File: src/rtl/parallel_to_serial_tx.sv
// parallel_to_serial_tx: pops FIFO words and shifts them out MSB-first with a generated bit clock and frame sync
//
// Ports:
//   clock_i        system clock, all logic on the rising edge
//   reset_ni       synchronous reset, active low
//   enable_i       1 = start or continue popping words
//   fifo_data_i    FIFO head word, valid whenever fifo_empty_i = 0
//   fifo_empty_i   FIFO empty flag
//   fifo_write_i   FIFO write strobe; the FIFO ignores reads in write cycles
//   fifo_read_o    one-cycle pop strobe (combinational, 0 during reset)
//   serial_clock_o bit clock, receiver samples on its rising edge
//   serial_data_o  serial data, MSB first
//   frame_sync_o   high for the whole MSB bit period of each word
//   busy_o         high while shifting a word or inserting gap bits
//   underrun_o     one-cycle pulse: word ended with enable_i = 1 and the FIFO empty
module parallel_to_serial_tx #(
    parameter int WORD_WIDTH = 24,
    parameter int CLK_DIV    = 2,
    parameter int GAP_BITS   = 1
) (
    input  logic                  clock_i,
    input  logic                  reset_ni,
    input  logic                  enable_i,
    input  logic [WORD_WIDTH-1:0] fifo_data_i,
    input  logic                  fifo_empty_i,
    input  logic                  fifo_write_i,
    output logic                  fifo_read_o,
    output logic                  serial_clock_o,
    output logic                  serial_data_o,
    output logic                  frame_sync_o,
    output logic                  busy_o,
    output logic                  underrun_o
);
    localparam int DIV_W   = $clog2(2 * CLK_DIV);
    localparam int CNT_MAX = (WORD_WIDTH > GAP_BITS) ? WORD_WIDTH : GAP_BITS;
    localparam int CNT_W   = $clog2(CNT_MAX + 1);
    localparam logic [DIV_W-1:0] DIV_LAST = DIV_W'(2 * CLK_DIV - 1);
    localparam logic [DIV_W-1:0] DIV_HIGH = DIV_W'(CLK_DIV);
    localparam logic [CNT_W-1:0] TOP_BIT  = CNT_W'(WORD_WIDTH - 1);
    localparam logic [CNT_W-1:0] GAP_LAST = CNT_W'((GAP_BITS > 0) ? GAP_BITS - 1 : 0);

    typedef enum logic [1:0] {IDLE, SHIFT, GAP} state_t;

    state_t                  state_q, state_d;
    logic [DIV_W-1:0]        div_cnt_q, div_cnt_d;
    logic [CNT_W-1:0]        bit_cnt_q, bit_cnt_d;
    logic [WORD_WIDTH-1:0]   shift_q, shift_d;
    logic                    serial_data_q, frame_sync_q, busy_q, underrun_q;
    logic                    pop_ok, period_end, last_cnt;
    logic                    decide, word_end, pop, underrun_d;

    assign pop_ok     = enable_i & ~fifo_empty_i & ~fifo_write_i;
    assign period_end = div_cnt_q == DIV_LAST;
    assign last_cnt   = bit_cnt_q == '0;

    // bit_cnt_q counts data bits in SHIFT and remaining gap bits in GAP;
    // decide marks the cycles where a new word may be popped.
    always_comb begin
        state_d    = state_q;
        div_cnt_d  = period_end ? '0 : div_cnt_q + 1'b1;
        bit_cnt_d  = bit_cnt_q;
        shift_d    = shift_q;
        decide     = 1'b0;
        word_end   = 1'b0;
        pop        = 1'b0;
        case (state_q)
            IDLE: begin
                div_cnt_d = '0;
                decide    = 1'b1;
            end
            SHIFT: begin
                if (period_end && !last_cnt) begin
                    shift_d   = shift_q << 1;
                    bit_cnt_d = bit_cnt_q - 1'b1;
                end else if (period_end && GAP_BITS > 0) begin
                    state_d   = GAP;
                    bit_cnt_d = GAP_LAST;
                end else if (period_end) begin
                    decide   = 1'b1;
                    word_end = 1'b1;
                end
            end
            GAP: begin
                if (period_end && !last_cnt) begin
                    bit_cnt_d = bit_cnt_q - 1'b1;
                end else if (period_end) begin
                    decide   = 1'b1;
                    word_end = 1'b1;
                end
            end
            default: state_d = IDLE;
        endcase
        if (decide && pop_ok) begin
            pop       = 1'b1;
            state_d   = SHIFT;
            bit_cnt_d = TOP_BIT;
            div_cnt_d = '0;
            shift_d   = fifo_data_i;
        end else if (decide) begin
            state_d   = IDLE;
            div_cnt_d = '0;
        end
        // A write-blocked pop is a deferral, not an underrun: only a truly empty FIFO flags.
        underrun_d = word_end & ~pop_ok & enable_i & fifo_empty_i;
    end

    always_ff @(posedge clock_i) begin
        if (!reset_ni) begin
            state_q       <= IDLE;
            div_cnt_q     <= '0;
            bit_cnt_q     <= '0;
            shift_q       <= '0;
            serial_data_q <= 1'b0;
            frame_sync_q  <= 1'b0;
            busy_q        <= 1'b0;
            underrun_q    <= 1'b0;
        end else begin
            state_q       <= state_d;
            div_cnt_q     <= div_cnt_d;
            bit_cnt_q     <= bit_cnt_d;
            shift_q       <= shift_d;
            // Line outputs follow the next state so they move only on bit-period boundaries.
            serial_data_q <= (state_d == SHIFT) & shift_d[WORD_WIDTH-1];
            frame_sync_q  <= (state_d == SHIFT) && (bit_cnt_d == TOP_BIT);
            busy_q        <= state_d != IDLE;
            underrun_q    <= underrun_d;
        end
    end

    assign fifo_read_o    = pop & reset_ni;
    assign serial_clock_o = (state_q == SHIFT) && (div_cnt_q >= DIV_HIGH);
    assign serial_data_o  = serial_data_q;
    assign frame_sync_o   = frame_sync_q;
    assign busy_o         = busy_q;
    assign underrun_o     = underrun_q;
endmodule

File: config.mk
export PLATFORM = ihp-sg13g2
export DESIGN_NAME = parallel_to_serial_tx
export DESIGN_NICKNAME = d
export VERILOG_FILES = /design/src/rtl/parallel_to_serial_tx.sv
export SDC_FILE = /design/constraint.sdc
export NUM_CORES = 1
export LEC_CHECK = 0
export BUFFER_PORTS_ARGS = -buffer_cell sg13g2_buf_4
export CAP_MARGIN = 20
export CORE_MARGIN = 20
export CORE_UTILIZATION = 55
export CTS_CLUSTER_SIZE = 5
export DETAILED_ROUTE_END_ITERATION = 12
export GPL_ROUTABILITY_DRIVEN = 0
export PLACE_DENSITY_LB_ADDON = 0.15
export SETUP_SLACK_MARGIN = 0.2
export SLEW_MARGIN = 20
export SYNTH_ARGS = -nofsm -noshare
export SYNTH_HDL_FRONTEND = slang
export SYNTH_SLANG_ARGS = --single-unit
File: constraint.sdc
create_clock -name clock_i -period 3.1 [get_ports clock_i]
set_clock_uncertainty 0.2 [all_clocks]
set_input_delay 0.465 -clock clock_i [delete_from_list [all_inputs] [get_ports clock_i]]
set_output_delay 0.465 -clock clock_i [all_outputs]
set_load 0.05 [all_outputs]
Word-level counts from Yosys, hierarchy flattened
Index checks and enable logic that the tools add are counted.
{ "totals": {"reg_bits": 37, "out_inout_bits": 6, "wordCells": 59, "in_bits": 29} }
{ "op_classes": {"n_addsub": 2, "magnitude_cmp": 1, "n_mux": 18, "n_eq_ne": 5, "reduce_logical": 13, "bitwise": 11} }
{ "op_table": {"columns": ["cell", "count"], "rows": [
  ["$mux 24", 3],
  ["$mux 5", 4],
  ["$pmux 5 s2", 1],
  ["$mux 2", 4],
  ["$and 1x1->1", 7],
  ["$reduce_bool 2->1", 3],
  ["$eq 5x5->1 const B", 1],
  ["$logic_not 5->1", 1],
  ["$reduce_or 5->1", 1],
  ["$sub 5x1->5 const B", 1],
  ["$eq 2x1->1 const B", 2],
  ["$eq 2x2->1 const B", 2],
  ["$logic_and 1x1->1", 4],
  ["$mux 1", 4],
  ["$not 1->1", 4],
  ["$pmux 2 s2", 1],
  ["$add 2x1->2 const B", 1],
  ["$ge 2x2->1 const B", 1],
  ["$logic_not 2->1", 1],
  ["$pmux 1 s2", 1],
  ["$reduce_and 2->1", 1],
  ["$reduce_or 2->1", 1],
  ["$logic_not 1->1", 1]
]} }

Logic depth before layout (Yosys ltp)
Gate-level depths: netlist of the first run.
{ "logic_depth": {"depth_word": 9, "ltp_mapped": 7, "mapped_depth_nobuf": 5} }

Least setup slack after synthesis of the first run
No wires, ideal clock.
{ "synth_timing": {"kind": "input to output", "startpoint": "input port enable_i", "endpoint": "output port fifo_read_o", "arrival_ns": 1.193, "required_time_ns": 2.435, "path_stages": 4, "path_slack_ns": 1.242, "n_path_buf": 0, "cell_sequence": "nand2b_1 -> nor3_1 -> nand2_2 -> nor2_1"} }
{ "synth_via": {"elab_chain_cells": 5} }
{ "synth_rtl": {"columns": ["item", "line", "text"], "rows": [
  ["start: declaration", "23", "input logic enable_i,"],
  ["$and 1x1->1 (2 in series)", "52", "assign pop_ok = enable_i & ~fifo_empty_i & ~fifo_write_i;"],
  ["$logic_and 1x1->1", "93", "if (decide && pop_ok) begin"],
  ["$mux 1", "93", null],
  ["$and 1x1->1", "130", "assign fifo_read_o = pop & reset_ni;"],
  ["end: declaration", "27", "output logic fifo_read_o,"]
]} }
Every way passes these cells.

Worst setup path after layout of the first run
{ "layout_timing": {"startpoint": "register bit_cnt_q[0]", "endpoint": "output port fifo_read_o"} }
{ "layout_via": {"elab_chain_cells": 8} }
{ "layout_rtl": {"columns": ["item", "line", "text"], "rows": [
  ["start: declaration", "46", "logic [CNT_W-1:0] bit_cnt_q, bit_cnt_d;"],
  ["start signal: assignment", "120", "bit_cnt_q <= bit_cnt_d;"],
  ["$logic_not 5->1", "54", "assign last_cnt = bit_cnt_q == '0;"],
  ["$logic_not 1->1", "72, 84", null],
  ["$logic_and 1x1->1", "72, 84", null],
  ["$mux 1", "84", "if (period_end && !last_cnt) begin"],
  ["$pmux 1 s2", "66", "case (state_q)"],
  ["$logic_and 1x1->1", "93", null],
  ["$mux 1", "93", null],
  ["$and 1x1->1", "130", null]
]} }
Every way passes these cells.

==> results of run 1 <==
where the power goes:
group | switching, mW | internal (mW)
logic | 0.0379 | 0.0333
clock network | 0.107 | 0.109
registers | 0.00761 | 0.664
total | 0.153 | 0.806
stage by stage:
stage,instance area (sq um),util
detailed placement,4140,0.691
CTS,4280,0.715
finish,4280,0.715
global placement,4140,0.691
floorplan,3760,-
global route,4280,0.715
metal layers:
| layer | vias to the layer above | share of wire |
|---|---|---|
| Metal5 | - | 0 |
| Metal4 | 0 | 0.024 |
| Metal3 | 26 | 0.44 |
| Metal2 | 649 | 0.53 |
| Metal1 | 828 | - |
cell type report:
class	instances	area [sq um]
Clock buffer	9	131
Clock inverter	3	16.3
Timing Repair Buffer	48	595
Sequential cell	37	1810
Inverter	3	16.3
Tie cell	37	269
Fill cell	312	1710
Multi-Input combinational cell	135	1440
cells by family (layout without fill, tap and decap cells):
kind of cell	after synthesis	in the layout	synth area share
AO/OA/AOI/OAI	65	65	0.212
AND/OR/NAND/NOR	64	64	0.174
flip-flops	37	37	0.518
buffers and inverters	14	63	0.0674
XOR/XNOR	5	5	0.0208
other	1	37	0.00208
multiplexers	1	1	0.00519
worst paths after layout:
path	to	startpoint	depth (start not counted)
max	fifo_read_o	bit_cnt_q[0]	5
min	div_cnt_q[0]	div_cnt_q[0]	1
max reg2reg	shift_q[8]	bit_cnt_q[0]	7
min reg2reg	div_cnt_q[0]	div_cnt_q[0]	1
state kept, by name, indices dropped and copies added (netlist names):
signal / flops
bit_cnt_q: 5
underrun_o: 1
state_q: 2
frame_sync_o: 1
shift_q: 24
div_cnt_q: 2
serial_data_o: 1
busy_o: 1
worst max-delay path: cells and delay by family, from the launching register on:
kind / cells / cell delay (ns)
buffers and inverters: 1 / 0.14
DFF: 1 / 0.24
and+or+nand+nor: 3 / 0.42
AOI/OAI and AO/OA: 1 / 0.26
synth_stat cells (all sizes together):
library cell / count
nand3: 5
nor2: 10
nand2: 29
nor4: 2
xnor2: 1
a22oi: 24
buf: 11
nor3: 3
o21ai: 8
nand2b: 5
xor2: 4
nand3b: 4
inv: 3
mux2: 1
a21oi: 33
or4: 2
tiehi: 1
and2: 4
dfrbpq: 37
==> summary.md, run 1 <==
| Metric | Value |
|---|---|
| Run status | `complete, no violations` |
| Setup ws final | `1.14 ns` |
| Mean Syn Cell Area | `18.7 sq um` |
| Slew HR | `0.812` |
| Final period utilization | `0.631` |
| Final Routed Wirelength | `5.84 mm` |
| Syn-to-layout area delta | `22.4%` |
| PD cells | `224 mW/mm^2` |
| Post-Syn Instances | `187` |
| Max incr delay on CP | `0.26 ns` |
| Die Y-Extent | `120 um` |
| Post-synth top area share | `0.518` |
| Post-route Metal2 wirelength | `3.10 mm` |
| Bufs on Longest Clock Path | `2` |
| CTS tree | `done` |
| Global route overflow | `0` |
| CTS root buffer | `buf_4` |
| Ant diodes | `0` |
| Synth area leader | `dfrbpq_1` |
| Place WS | `1.12 ns` |
| Initial antenna violation count | `0` |
| CTS clk-pin slew, worst paths | `0.04 ns` |
| Synth warn | `1` |
| DR iter-0 viols | `71` |
| Clock latency at the later pin of the worst-skew pair | `0.22 ns` |
| Worst path required time | `2.43 ns` |
| Via/cell ratio | `5.53` |
| Flops & latches, synth | `37` |
| # rows | `20` |
| H-tree level count | `3` |
| Setup Total Neg Slack | `0 ns` |
| Final setup violation count | `0` |
| Grt Metal4 use | `0` |
| Metal3 routed WL | `2.59 mm` |
| Buffers added on ports | `34` |
| Wire length on Metal4 | `142 um` |
| CTS Sinks | `37` |
| Post-cts sizing count | `0` |
| GR peak layer | `Metal2` |
| Top area cells in the synthesized netlist | `dfrbpq_1 52%, a21oi_2 8.3%, a22oi_1 7.4%` |
| Inserted Clock Buffers | `9` |
| Number of global-route vias before repair | `1576` |
| Avg WL per Cell | `21.5 um` |
| First-pass GRT wire length | `9.50 mm` |
| Post-CTS Setup Bufs | `0` |
| Via Count | `1503` |
| Most common cell after layout, fill and taps aside | `buf_4` |
| WHS | `0.0935 ns` |
| Min Tclk post-route | `1.96 ns` |
| Drt drc | `0` |
| R2R Setup Slk | `1.17 ns` |
| Post-DP HPWL | `4.58 mm` |
| Leak pwr | `125 nW` |
| Final Power | `959 uW` |
| Post-Place Cells | `260` |
| N_taps | `0` |
| Die width | `120 um` |
| Worst-Margin Slew | `0.471 ns` |
| Crit start category | `flip-flop` |
| Initial core utilization | `0.584` |
| 1st-pass router iterations | `4` |
| Largest net degree at the start of global routing | `9` |
| Sequential area share after synthesis | `0.518` |
| Final Hold Viols | `0` |
| Core area | `0.00599 sq mm` |
| CP max stage cell | `o21ai_1` |
| Most frequent cells in the layout | `43 x buf_4, 37 x dfrbpq_1, 37 x tiehi` |
| Boundary Pins | `35` |
| Critical path endpoint category | `output pin` |
| Min-Delay Path Class | `flip-flop to flip-flop` |
| Crit-path cells | `or4_1 -> o21ai_1 -> nand2_2 -> nor2_1 -> buf_4` |
| Max rail drop VDD | `3.25 mV` |
| Worst-path fanout max | `7` |
| FMAX | `511 MHz` |
| # hold bufs at CTS | `0` |
| Fin nets | `300` |
| Library cells used by synthesis | `26` |
| Share of cells above drive strength 1 | `0.294` |
| Worst Path Arrival | `1.29 ns` |
| Max Cap Violations | `0` |
| Setup CP Type | `flip-flop to output pin` |
| Non-Filler Instances | `272` |
| Max-fanout violation count | `0` |
| GRT Total Usage | `0.0611` |
| GRT Metal3 Usage | `0.0946` |
| Antenna-violating nets left | `0` |
| RSZ-0062 raised after global routing | `false` |
| Slew Limit Fails | `0` |
| Grt Metal2 use | `0.158` |
| Mapped cell area | `0.00350 sq mm` |
| Die area | `0.0143 sq mm` |
Note: power is estimated with default switching activity, not from simulation.
==> run 2: changes to the inputs <==
--- a/config.mk
+++ b/config.mk
@@ -5,6 +5,7 @@
 export SDC_FILE = /design/constraint.sdc
 export NUM_CORES = 1
 export LEC_CHECK = 0
+export ABC_AREA = 1
 export BUFFER_PORTS_ARGS = -buffer_cell sg13g2_buf_4
 export CAP_MARGIN = 20
 export CORE_MARGIN = 20
==> constraint.sdc (replaced) <==
create_clock -name clock_i -period 1.93 [get_ports clock_i]
set_clock_uncertainty 0.2 [all_clocks]
set_input_delay 0.2895 -clock clock_i [delete_from_list [all_inputs] [get_ports clock_i]]
set_output_delay 0.2895 -clock clock_i [all_outputs]
set_load 0.05 [all_outputs]
==> summary.md, run 2 <==
| Metric | Value |
|---|---|
| Run status | `complete, no violations` |
| GRT Total Usage | `0.0591 (-0.00199)` |
| Syn-to-layout area delta | `25.3%` |
| Crit-path cells | `nor2_2 -> nand2_2 -> nor2b_2 -> nand2_2 -> nand2_2 -> nand3_1 -> nor2_2 -> buf_8` |
| Worst path depth | `8 (+3)` |
| CP bufs+invs | `1 (unchanged)` |
| Bufs on Longest Clock Path | `2 (unchanged)` |
| Die width | `121 um (+0.91%)` |
| Mean Syn Cell Area | `14.2 sq um (-24%)` |
| Clock latency at the later pin of the worst-skew pair | `0.22 ns (about the same)` |
| Share of cells above drive strength 1 | `0.173 (-0.122)` |
| XOR/XNOR Fraction of Synth Area | `0.0162 (-0.00460)` |
| Post-synth top area share | `0.504 (-0.0140)` |
| Post-synthesis mux area share | `0 (-0.00519)` |
| Synth area leader | `dfrbpq_1` |
| Most common cell in the netlist | `nor2_1` |
| Core area | `0.00610 sq mm (+1.8%)` |
| Wire length on Metal4 | `124 um (-13%)` |
| Leak pwr | `121 nW (-3.4%)` |
| Most common cell after layout, fill and taps aside | `nor2_1` |
| Compound-cell area share of the yosys netlist | `0.0848 (-0.127)` |
| Crit start category | `flip-flop` |
| CP max stage cell | `dfrbpq_1` |
| Inserted Clock Buffers | `9 (unchanged)` |
| N_taps | `0 (unchanged)` |
| Post-Place Cells | `327 (+26%)` |
| Antenna-violating nets left | `0 (unchanged)` |
| Max-fanout violation count | `0 (unchanged)` |
| Initial core utilization | `0.590 (+0.00534)` |
| Min-Delay Path Class | `input pin to flip-flop` |
| Drt drc | `0 (unchanged)` |
| Commonest cells in the netlist | `56 x nor2_1, 37 x dfrbpq_1, 33 x nand2_1` |
| Setup CP Type | `flip-flop to output pin` |
| Final Hold Viols | `0 (unchanged)` |
| H-tree level count | `3 (unchanged)` |
| Number of global-route vias before repair | `1703 (+8.1%)` |
| Critical path endpoint category | `output pin` |
| CP top delay family | `simple AND/OR/NAND/NOR gates` |
| DR iter-0 viols | `39 (-45%)` |
| Hold path cells | `3 (+2)` |
| # hold bufs at CTS | `0 (unchanged)` |
| CTS root buffer | `buf_4` |
| R2R depth | `12 (+5)` |
| Final setup violation count | `0 (unchanged)` |
| Most frequent cell on the critical path | `nand2_2` |
| Worst-Margin Slew | `0.194 ns (-0.278 ns)` |
| Avg WL per Cell | `16.6 um (-23%)` |
| Largest family of logic cells by synthesized area | `simple AND/OR/NAND/NOR gates` |
| First-pass GRT wire length | `9.33 mm (-1.8%)` |
| Via/cell ratio | `4.75 (-14%)` |
| Flops & latches, synth | `37 (unchanged)` |
| NetSw | `238 uW (+56%)` |
| PD cells | `341 mW/mm^2 (+52%)` |
| Global route overflow | `0 (unchanged)` |
| DP Area | `0.00431 sq mm (+4.3%)` |
| Worst path required time | `1.44 ns (-0.99 ns)` |
| Setup Total Neg Slack | `0 ns (unchanged)` |
| Sw Ratio | `0.155 (-0.00441)` |
| Post-synth top flop | `dfrbpq_1` |
| Design area | `0.00450 sq mm (+5.2%)` |
| Sequential area share after synthesis | `0.504 (-0.0140)` |
| Library cells used by synthesis | `25 (-3.8%)` |
| Regs by FF count | `shift_q (24), bit_cnt_q (5)` |
| Buffers added on ports | `34 (unchanged)` |
| Worst-path fanout max | `4 (-3)` |
| Die Y-Extent | `121 um (+0.91%)` |
| CTS Sinks | `37 (unchanged)` |
| Ant diodes | `0 (unchanged)` |
| Max incr delay on CP | `0.21 ns (-0.05 ns)` |
| Internal Power | `1.30 mW (+61%)` |
| Top area cells in the synthesized netlist | `dfrbpq_1 50%, nor2_1 11%, nand2_1 6.7%` |
| Post-layout util | `0.739 (+0.0235)` |
| Slew Limit Fails | `0 (unchanged)` |
| Post-DP HPWL | `4.48 mm (-2.2%)` |
| # rows | `20 (unchanged)` |
| 1st-pass router iterations | `4 (unchanged)` |
| CTS clk-pin slew, worst paths | `0.04 ns (about the same)` |
| Boundary Pins | `35 (unchanged)` |
| Via Count | `1623 (+8.0%)` |
| Mapped cell area | `0.00359 sq mm (+2.7%)` |
| Layout fillers | `307 (-1.6%)` |
| Die area | `0.0146 sq mm (+1.8%)` |
| Largest register by flop count | `shift_q` |
| Flop pwr share | `0.699 (about the same)` |
| RSZ-0062 raised after global routing | `true` |
| Synth warn | `1 (unchanged)` |
| Post-route Metal2 wirelength | `3.21 mm (+3.4%)` |
| Largest net degree at the start of global routing | `9 (unchanged)` |
| Worst Path Arrival | `1.15 ns (-0.14 ns)` |
| FMAX | `610 MHz` |
| Final period utilization | `0.849` |
| Most frequent cells in the layout | `55 x nor2_1, 42 x buf_4, 37 x dfrbpq_1, 37 x tiehi, 35 x inv_1` |
| Max Cap Violations | `0 (unchanged)` |
| Initial antenna violation count | `0 (unchanged)` |
| Final Routed Wirelength | `5.66 mm (-2.9%)` |
| Area fraction in and, or, nand and nor cells after synthesis | `0.304 (+0.130)` |
| Metal3 routed WL | `2.33 mm (-10%)` |
| Gate power share | `0.076 (+0.002)` |
| Slew HR | `0.923 (+0.111)` |
| Non-Filler Instances | `342 (+26%)` |
| Post-Syn Instances | `253 (+35%)` |
| Max rail drop VDD | `2.42 mV (-26%)` |
| Min Tclk post-route | `1.64 ns` |
| CTS tree | `done` |
| Max reg flops | `24 (unchanged)` |
| Fin nets | `370 (+23%)` |
| Clock power share | `0.225 (about the same)` |
[run 2: tightest hold or removal path, delay by kind of cell]
| kind | cells | cell delay [ns] |
|---|---|---|
| buffers and inverters | 1 | 0.06 |
| and+or+nand+nor | 1 | 0.03 |
| AOI/OAI and AO/OA | 1 | 0.04 |
[run 2: worst paths after layout]
kind,slack (ns),from,end
max reg2reg,0.32,bit_cnt_q[2],shift_q[12]
min reg2reg,0.07,div_cnt_q[0],div_cnt_q[0]
min,0.03,fifo_data_i[0],shift_q[0]
max,0.29,bit_cnt_q[2],fifo_read_o
[run 2: cell families (layout without fill, tap and decap cells)]
group / Yosys count / in the layout
simple gates: 135 / 135
other cells: 1 / 37
xor+xnor: 4 / 4
flops: 37 / 37
buf+inv: 43 / 96
compound gates: 33 / 33
[run 2: repair_timing]
action | 4_1_cts | 5_1_grt
pin swaps | 0 | 1
setup endpoints to repair | 1 | 13
setup buffers | 1 | 2
gates resized for setup | 0 | 7
[run 2: power groups by stage]
| stage | sequential [mW] | combinational, mW | clock (mW) |
|---|---|---|---|
| floorplan | 1.09 | 0.0692 | 0 |
| global route | 1.07 | 0.131 | 0.390 |
| detailed placement | 1.09 | 0.114 | 0 |
| finish | 1.07 | 0.117 | 0.346 |
| global placement | 1.08 | 0.112 | 0 |
| CTS | 1.07 | 0.114 | 0.357 |
[run 2: per-stage QoR]
step,hold slack (ns),power [mW],setup WS [ns]
finish,0.0265,1.54,0.291
global placement,0.0610,1.20,0.328
global route,0.0141,1.59,0.180
CTS,0.0180,1.54,0.245
detailed placement,0.0675,1.20,0.260
floorplan,0.0438,1.16,0.424
[run 2: per-layer routing]
metal	global-route usage	up-vias	share of wire
Metal1	-	948	-
Metal5	0	-	0
Metal3	0.0916	19	0.41
Metal2	0.152	656	0.57
Metal4	0	0	0.022
[run 2: layout make-up]
class                   instances  area, sq um  area share
inverters                      32          174      0.0387
multi-input cells             172         1460       0.324
repair buffers                 52          642       0.143
tie cells                      37          269      0.0596
clock inverters                 3         16.3     0.00363
clock buffers                   9          131      0.0290
flip-flops and latches         37         1810       0.402
==> run 3: changes to the inputs <==
--- a/config.mk
+++ b/config.mk
@@ -5,11 +5,12 @@
 export SDC_FILE = /design/constraint.sdc
 export NUM_CORES = 1
 export LEC_CHECK = 0
-export ABC_AREA = 1
+export ABC_AREA = 0
 export BUFFER_PORTS_ARGS = -buffer_cell sg13g2_buf_4
 export CAP_MARGIN = 20
+export CORE_ASPECT_RATIO = 1.75
 export CORE_MARGIN = 20
-export CORE_UTILIZATION = 55
+export CORE_UTILIZATION = 51
 export CTS_CLUSTER_SIZE = 5
 export DETAILED_ROUTE_END_ITERATION = 12
 export GPL_ROUTABILITY_DRIVEN = 0
==> constraint.sdc (replaced) <==
create_clock -name clock_i -period 1.39 [get_ports clock_i]
set_clock_uncertainty 0.2 [all_clocks]
set_input_delay 0.2085 -clock clock_i [delete_from_list [all_inputs] [get_ports clock_i]]
set_output_delay 0.2085 -clock clock_i [all_outputs]
set_load 0.05 [all_outputs]
==> summary.md, run 3 (synthesized netlist as in run 1, its figures left out) <==
| Metric | Value |
|---|---|
| CTS root buffer | `buf_4` |
| PD cells | `444 mW/mm^2 (+30%)` |
| 1st-pass router iterations | `4 (unchanged)` |
| Most common cell after layout, fill and taps aside | `buf_4` |
| # rows | `28 (+40%)` |
| Slew Limit Fails | `0 (unchanged)` |
| Syn-to-layout area delta | `46.0%` |
| CP bufs+invs | `6 (+5)` |
| Core area | `0.00660 sq mm (+8.3%)` |
| CP Launch Point | `bit_cnt_q[3]` |
| Hold path cells | `3 (unchanged)` |
| Non-Filler Instances | `321 (-6.1%)` |
| First-pass GRT wire length | `11.0 mm (+18%)` |
| Place WS | `-0.0251 ns (-0.285 ns)` |
| Min Tclk post-route | `1.53 ns` |
| Run status | `complete, but fails checks` |
| N_taps | `0 (unchanged)` |
| RSZ-0062 raised after global routing | `true` |
| Setup CP Type | `flip-flop to flip-flop` |
| Regs by FF count | `shift_q (24), bit_cnt_q (5)` |
| HP Start | `fifo_data_i[4]` |
| DR iter-0 viols | `57 (+46%)` |
| Final Hold Viols | `0 (unchanged)` |
| Antenna-violating nets left | `0 (unchanged)` |
| Max incr delay on CP | `0.22 ns (about the same)` |
| Die Y-Extent | `150 um (+24%)` |
| Post-DP HPWL | `4.94 mm (+10%)` |
| Max reg flops | `24 (unchanged)` |
| Layout fillers | `263 (-14%)` |
| CP max stage cell | `or4_1` |
| RR Startpoint | `bit_cnt_q[3]` |
| Via/cell ratio | `5.45 (+15%)` |
| Crit-path cells | `or4_1 -> o21ai_1 -> buf_2 -> nand2_2 -> buf_1 -> buf_1 -> buf_2 -> buf_8 -> buf_8 -> o21ai_1 -> a21oi_1` |
| Number of global-route vias before repair | `1762 (+3.5%)` |
| Post-Place Cells | `280 (-14%)` |
| H-tree level count | `3 (unchanged)` |
| CTS Sinks | `37 (unchanged)` |
| Worst Path Arrival | `1.44 ns (+0.29 ns)` |
| Max Cap Violations | `0 (unchanged)` |
| Worst-path fanout max | `3 (-1)` |
| FMAX | `653 MHz` |
| CTS clk-pin slew, worst paths | `0.04 ns (about the same)` |
| R2R depth | `11 (-1)` |
| Largest net degree at the start of global routing | `9 (unchanged)` |
| Worst path depth | `11 (+3)` |
| Failing checks | `setup timing` |
| Via Count | `1750 (+7.8%)` |
| Final period utilization | `1.10` |
| Fin nets | `345 (-6.8%)` |
| CP top delay family | `buffers and inverters` |
| Final setup violation count | `33 (+33)` |
| Min-Delay Path Class | `input pin to flip-flop` |
| Area taken by flip-flops and latches | `0.00182 sq mm (+0.50%)` |
| Avg WL per Cell | `22.4 um (+35%)` |
| Initial antenna violation count | `0 (unchanged)` |
| Most frequent cells in the layout | `43 x buf_4, 37 x tiehi, 32 x dfrbpq_1` |
| Max-fanout violation count | `0 (unchanged)` |
| Critical path endpoint category | `flip-flop` |
| Largest register by flop count | `shift_q` |
| Post-layout util | `0.773 (+0.0347)` |
| Setup ws final | `-0.141 ns (-0.432 ns)` |
| Setup Total Neg Slack | `-2.19 ns (-2.19 ns)` |
| Die width | `103 um (-15%)` |
| Share of cells above drive strength 1 | `0.402 (+0.229)` |
| GRT Total Usage | `0.0676 (+0.00846)` |
| Buffers added on ports | `34 (unchanged)` |
| Max rail drop VDD | `3.99 mV (+65%)` |
| Slew HR | `0.903 (-0.0203)` |
| Leak pwr | `138 nW (+15%)` |
| Final Power | `2.27 mW (+48%)` |
| Boundary Pins | `35 (unchanged)` |
| Final Routed Wirelength | `7.19 mm (+27%)` |
| Inserted Clock Buffers | `9 (unchanged)` |
| Initial core utilization | `0.530 (-0.0599)` |
| Multi-input combinational cell area | `0.00152 sq mm (+4.5%)` |
| CTS tree | `done` |
| Ant diodes | `0 (unchanged)` |
| Global route overflow | `0 (unchanged)` |
| Worst-Margin Slew | `0.244 ns (+0.0508 ns)` |
| Drt drc | `0 (unchanged)` |
| Clock latency at the later pin of the worst-skew pair | `0.23 ns (about the same)` |
| Bufs on Longest Clock Path | `2 (unchanged)` |
| Crit start category | `flip-flop` |
| Die area | `0.0153 sq mm (+5.1%)` |
| Worst path required time | `1.30 ns (-0.14 ns)` |
[run 3: cell count changes in the layout (fill, tap and decap cells not counted), moves of 16 or more]
cell,change
buf_1,+16
nor2b_1,-21
inv_1,-30
a22oi_1,+23
nand2_1,-20
a21oi_2,+28
o21ai_1,-17
nor2_1,-49
[run 3: area by class of cell]
class | count | area share
tie | 37 | 0.0526
clock inverter | 3 | 0.00320
timing repair buffer | 93 | 0.252
inverter | 3 | 0.00568
multi-input combinational | 135 | 0.298
sequential | 37 | 0.357
clock buffer | 13 | 0.0313
[run 3: tightest hold or removal path, cell delays in order]
cell and delay (ns):
buf_4 0.06, a22oi_1 0.09, a21oi_2 0.06
[run 3: path summary, 6_finish.rpt]
path	end	slack (ns)
min reg2reg	shift_q[2]	0.10
max	shift_q[23]	-0.14
min	shift_q[4]	0.02
max reg2reg	shift_q[23]	-0.14
[run 3: where the power goes]
part | switching, mW | internal, mW | total, mW
Combinational | 0.112 | 0.133 | 0.245
Sequential | 0.0131 | 1.48 | 1.49
Clock | 0.254 | 0.276 | 0.529
[run 3: repair_timing]
item                                   CTS  global route
pin swaps                               11             9
endpoints found under the hold margin    7             2
gates cloned                             0             0
setup endpoints to repair               35            37
gates resized for setup                 27            20
hold buffers                             5             2
setup buffers                           13             5
[run 3: per-stage QoR]
step                cell area (sq um)  hold WS (ns)
floorplan                        3780        0.0682
global placement                 4380        0.0879
CTS                              4930       0.00768
detailed placement               4380        0.0913
finish                           5110        0.0221
global route                     5110        0.0110
[run 3: routing by layer]
layer	wire [um]	part of all wire	track usage	vias to the layer above
Metal1	-	-	-	921
Metal2	4040	0.56	0.190	770
Metal4	399	0.056	0.00229	0
Metal3	2740	0.38	0.0928	59
Metal5	0	0	0	-
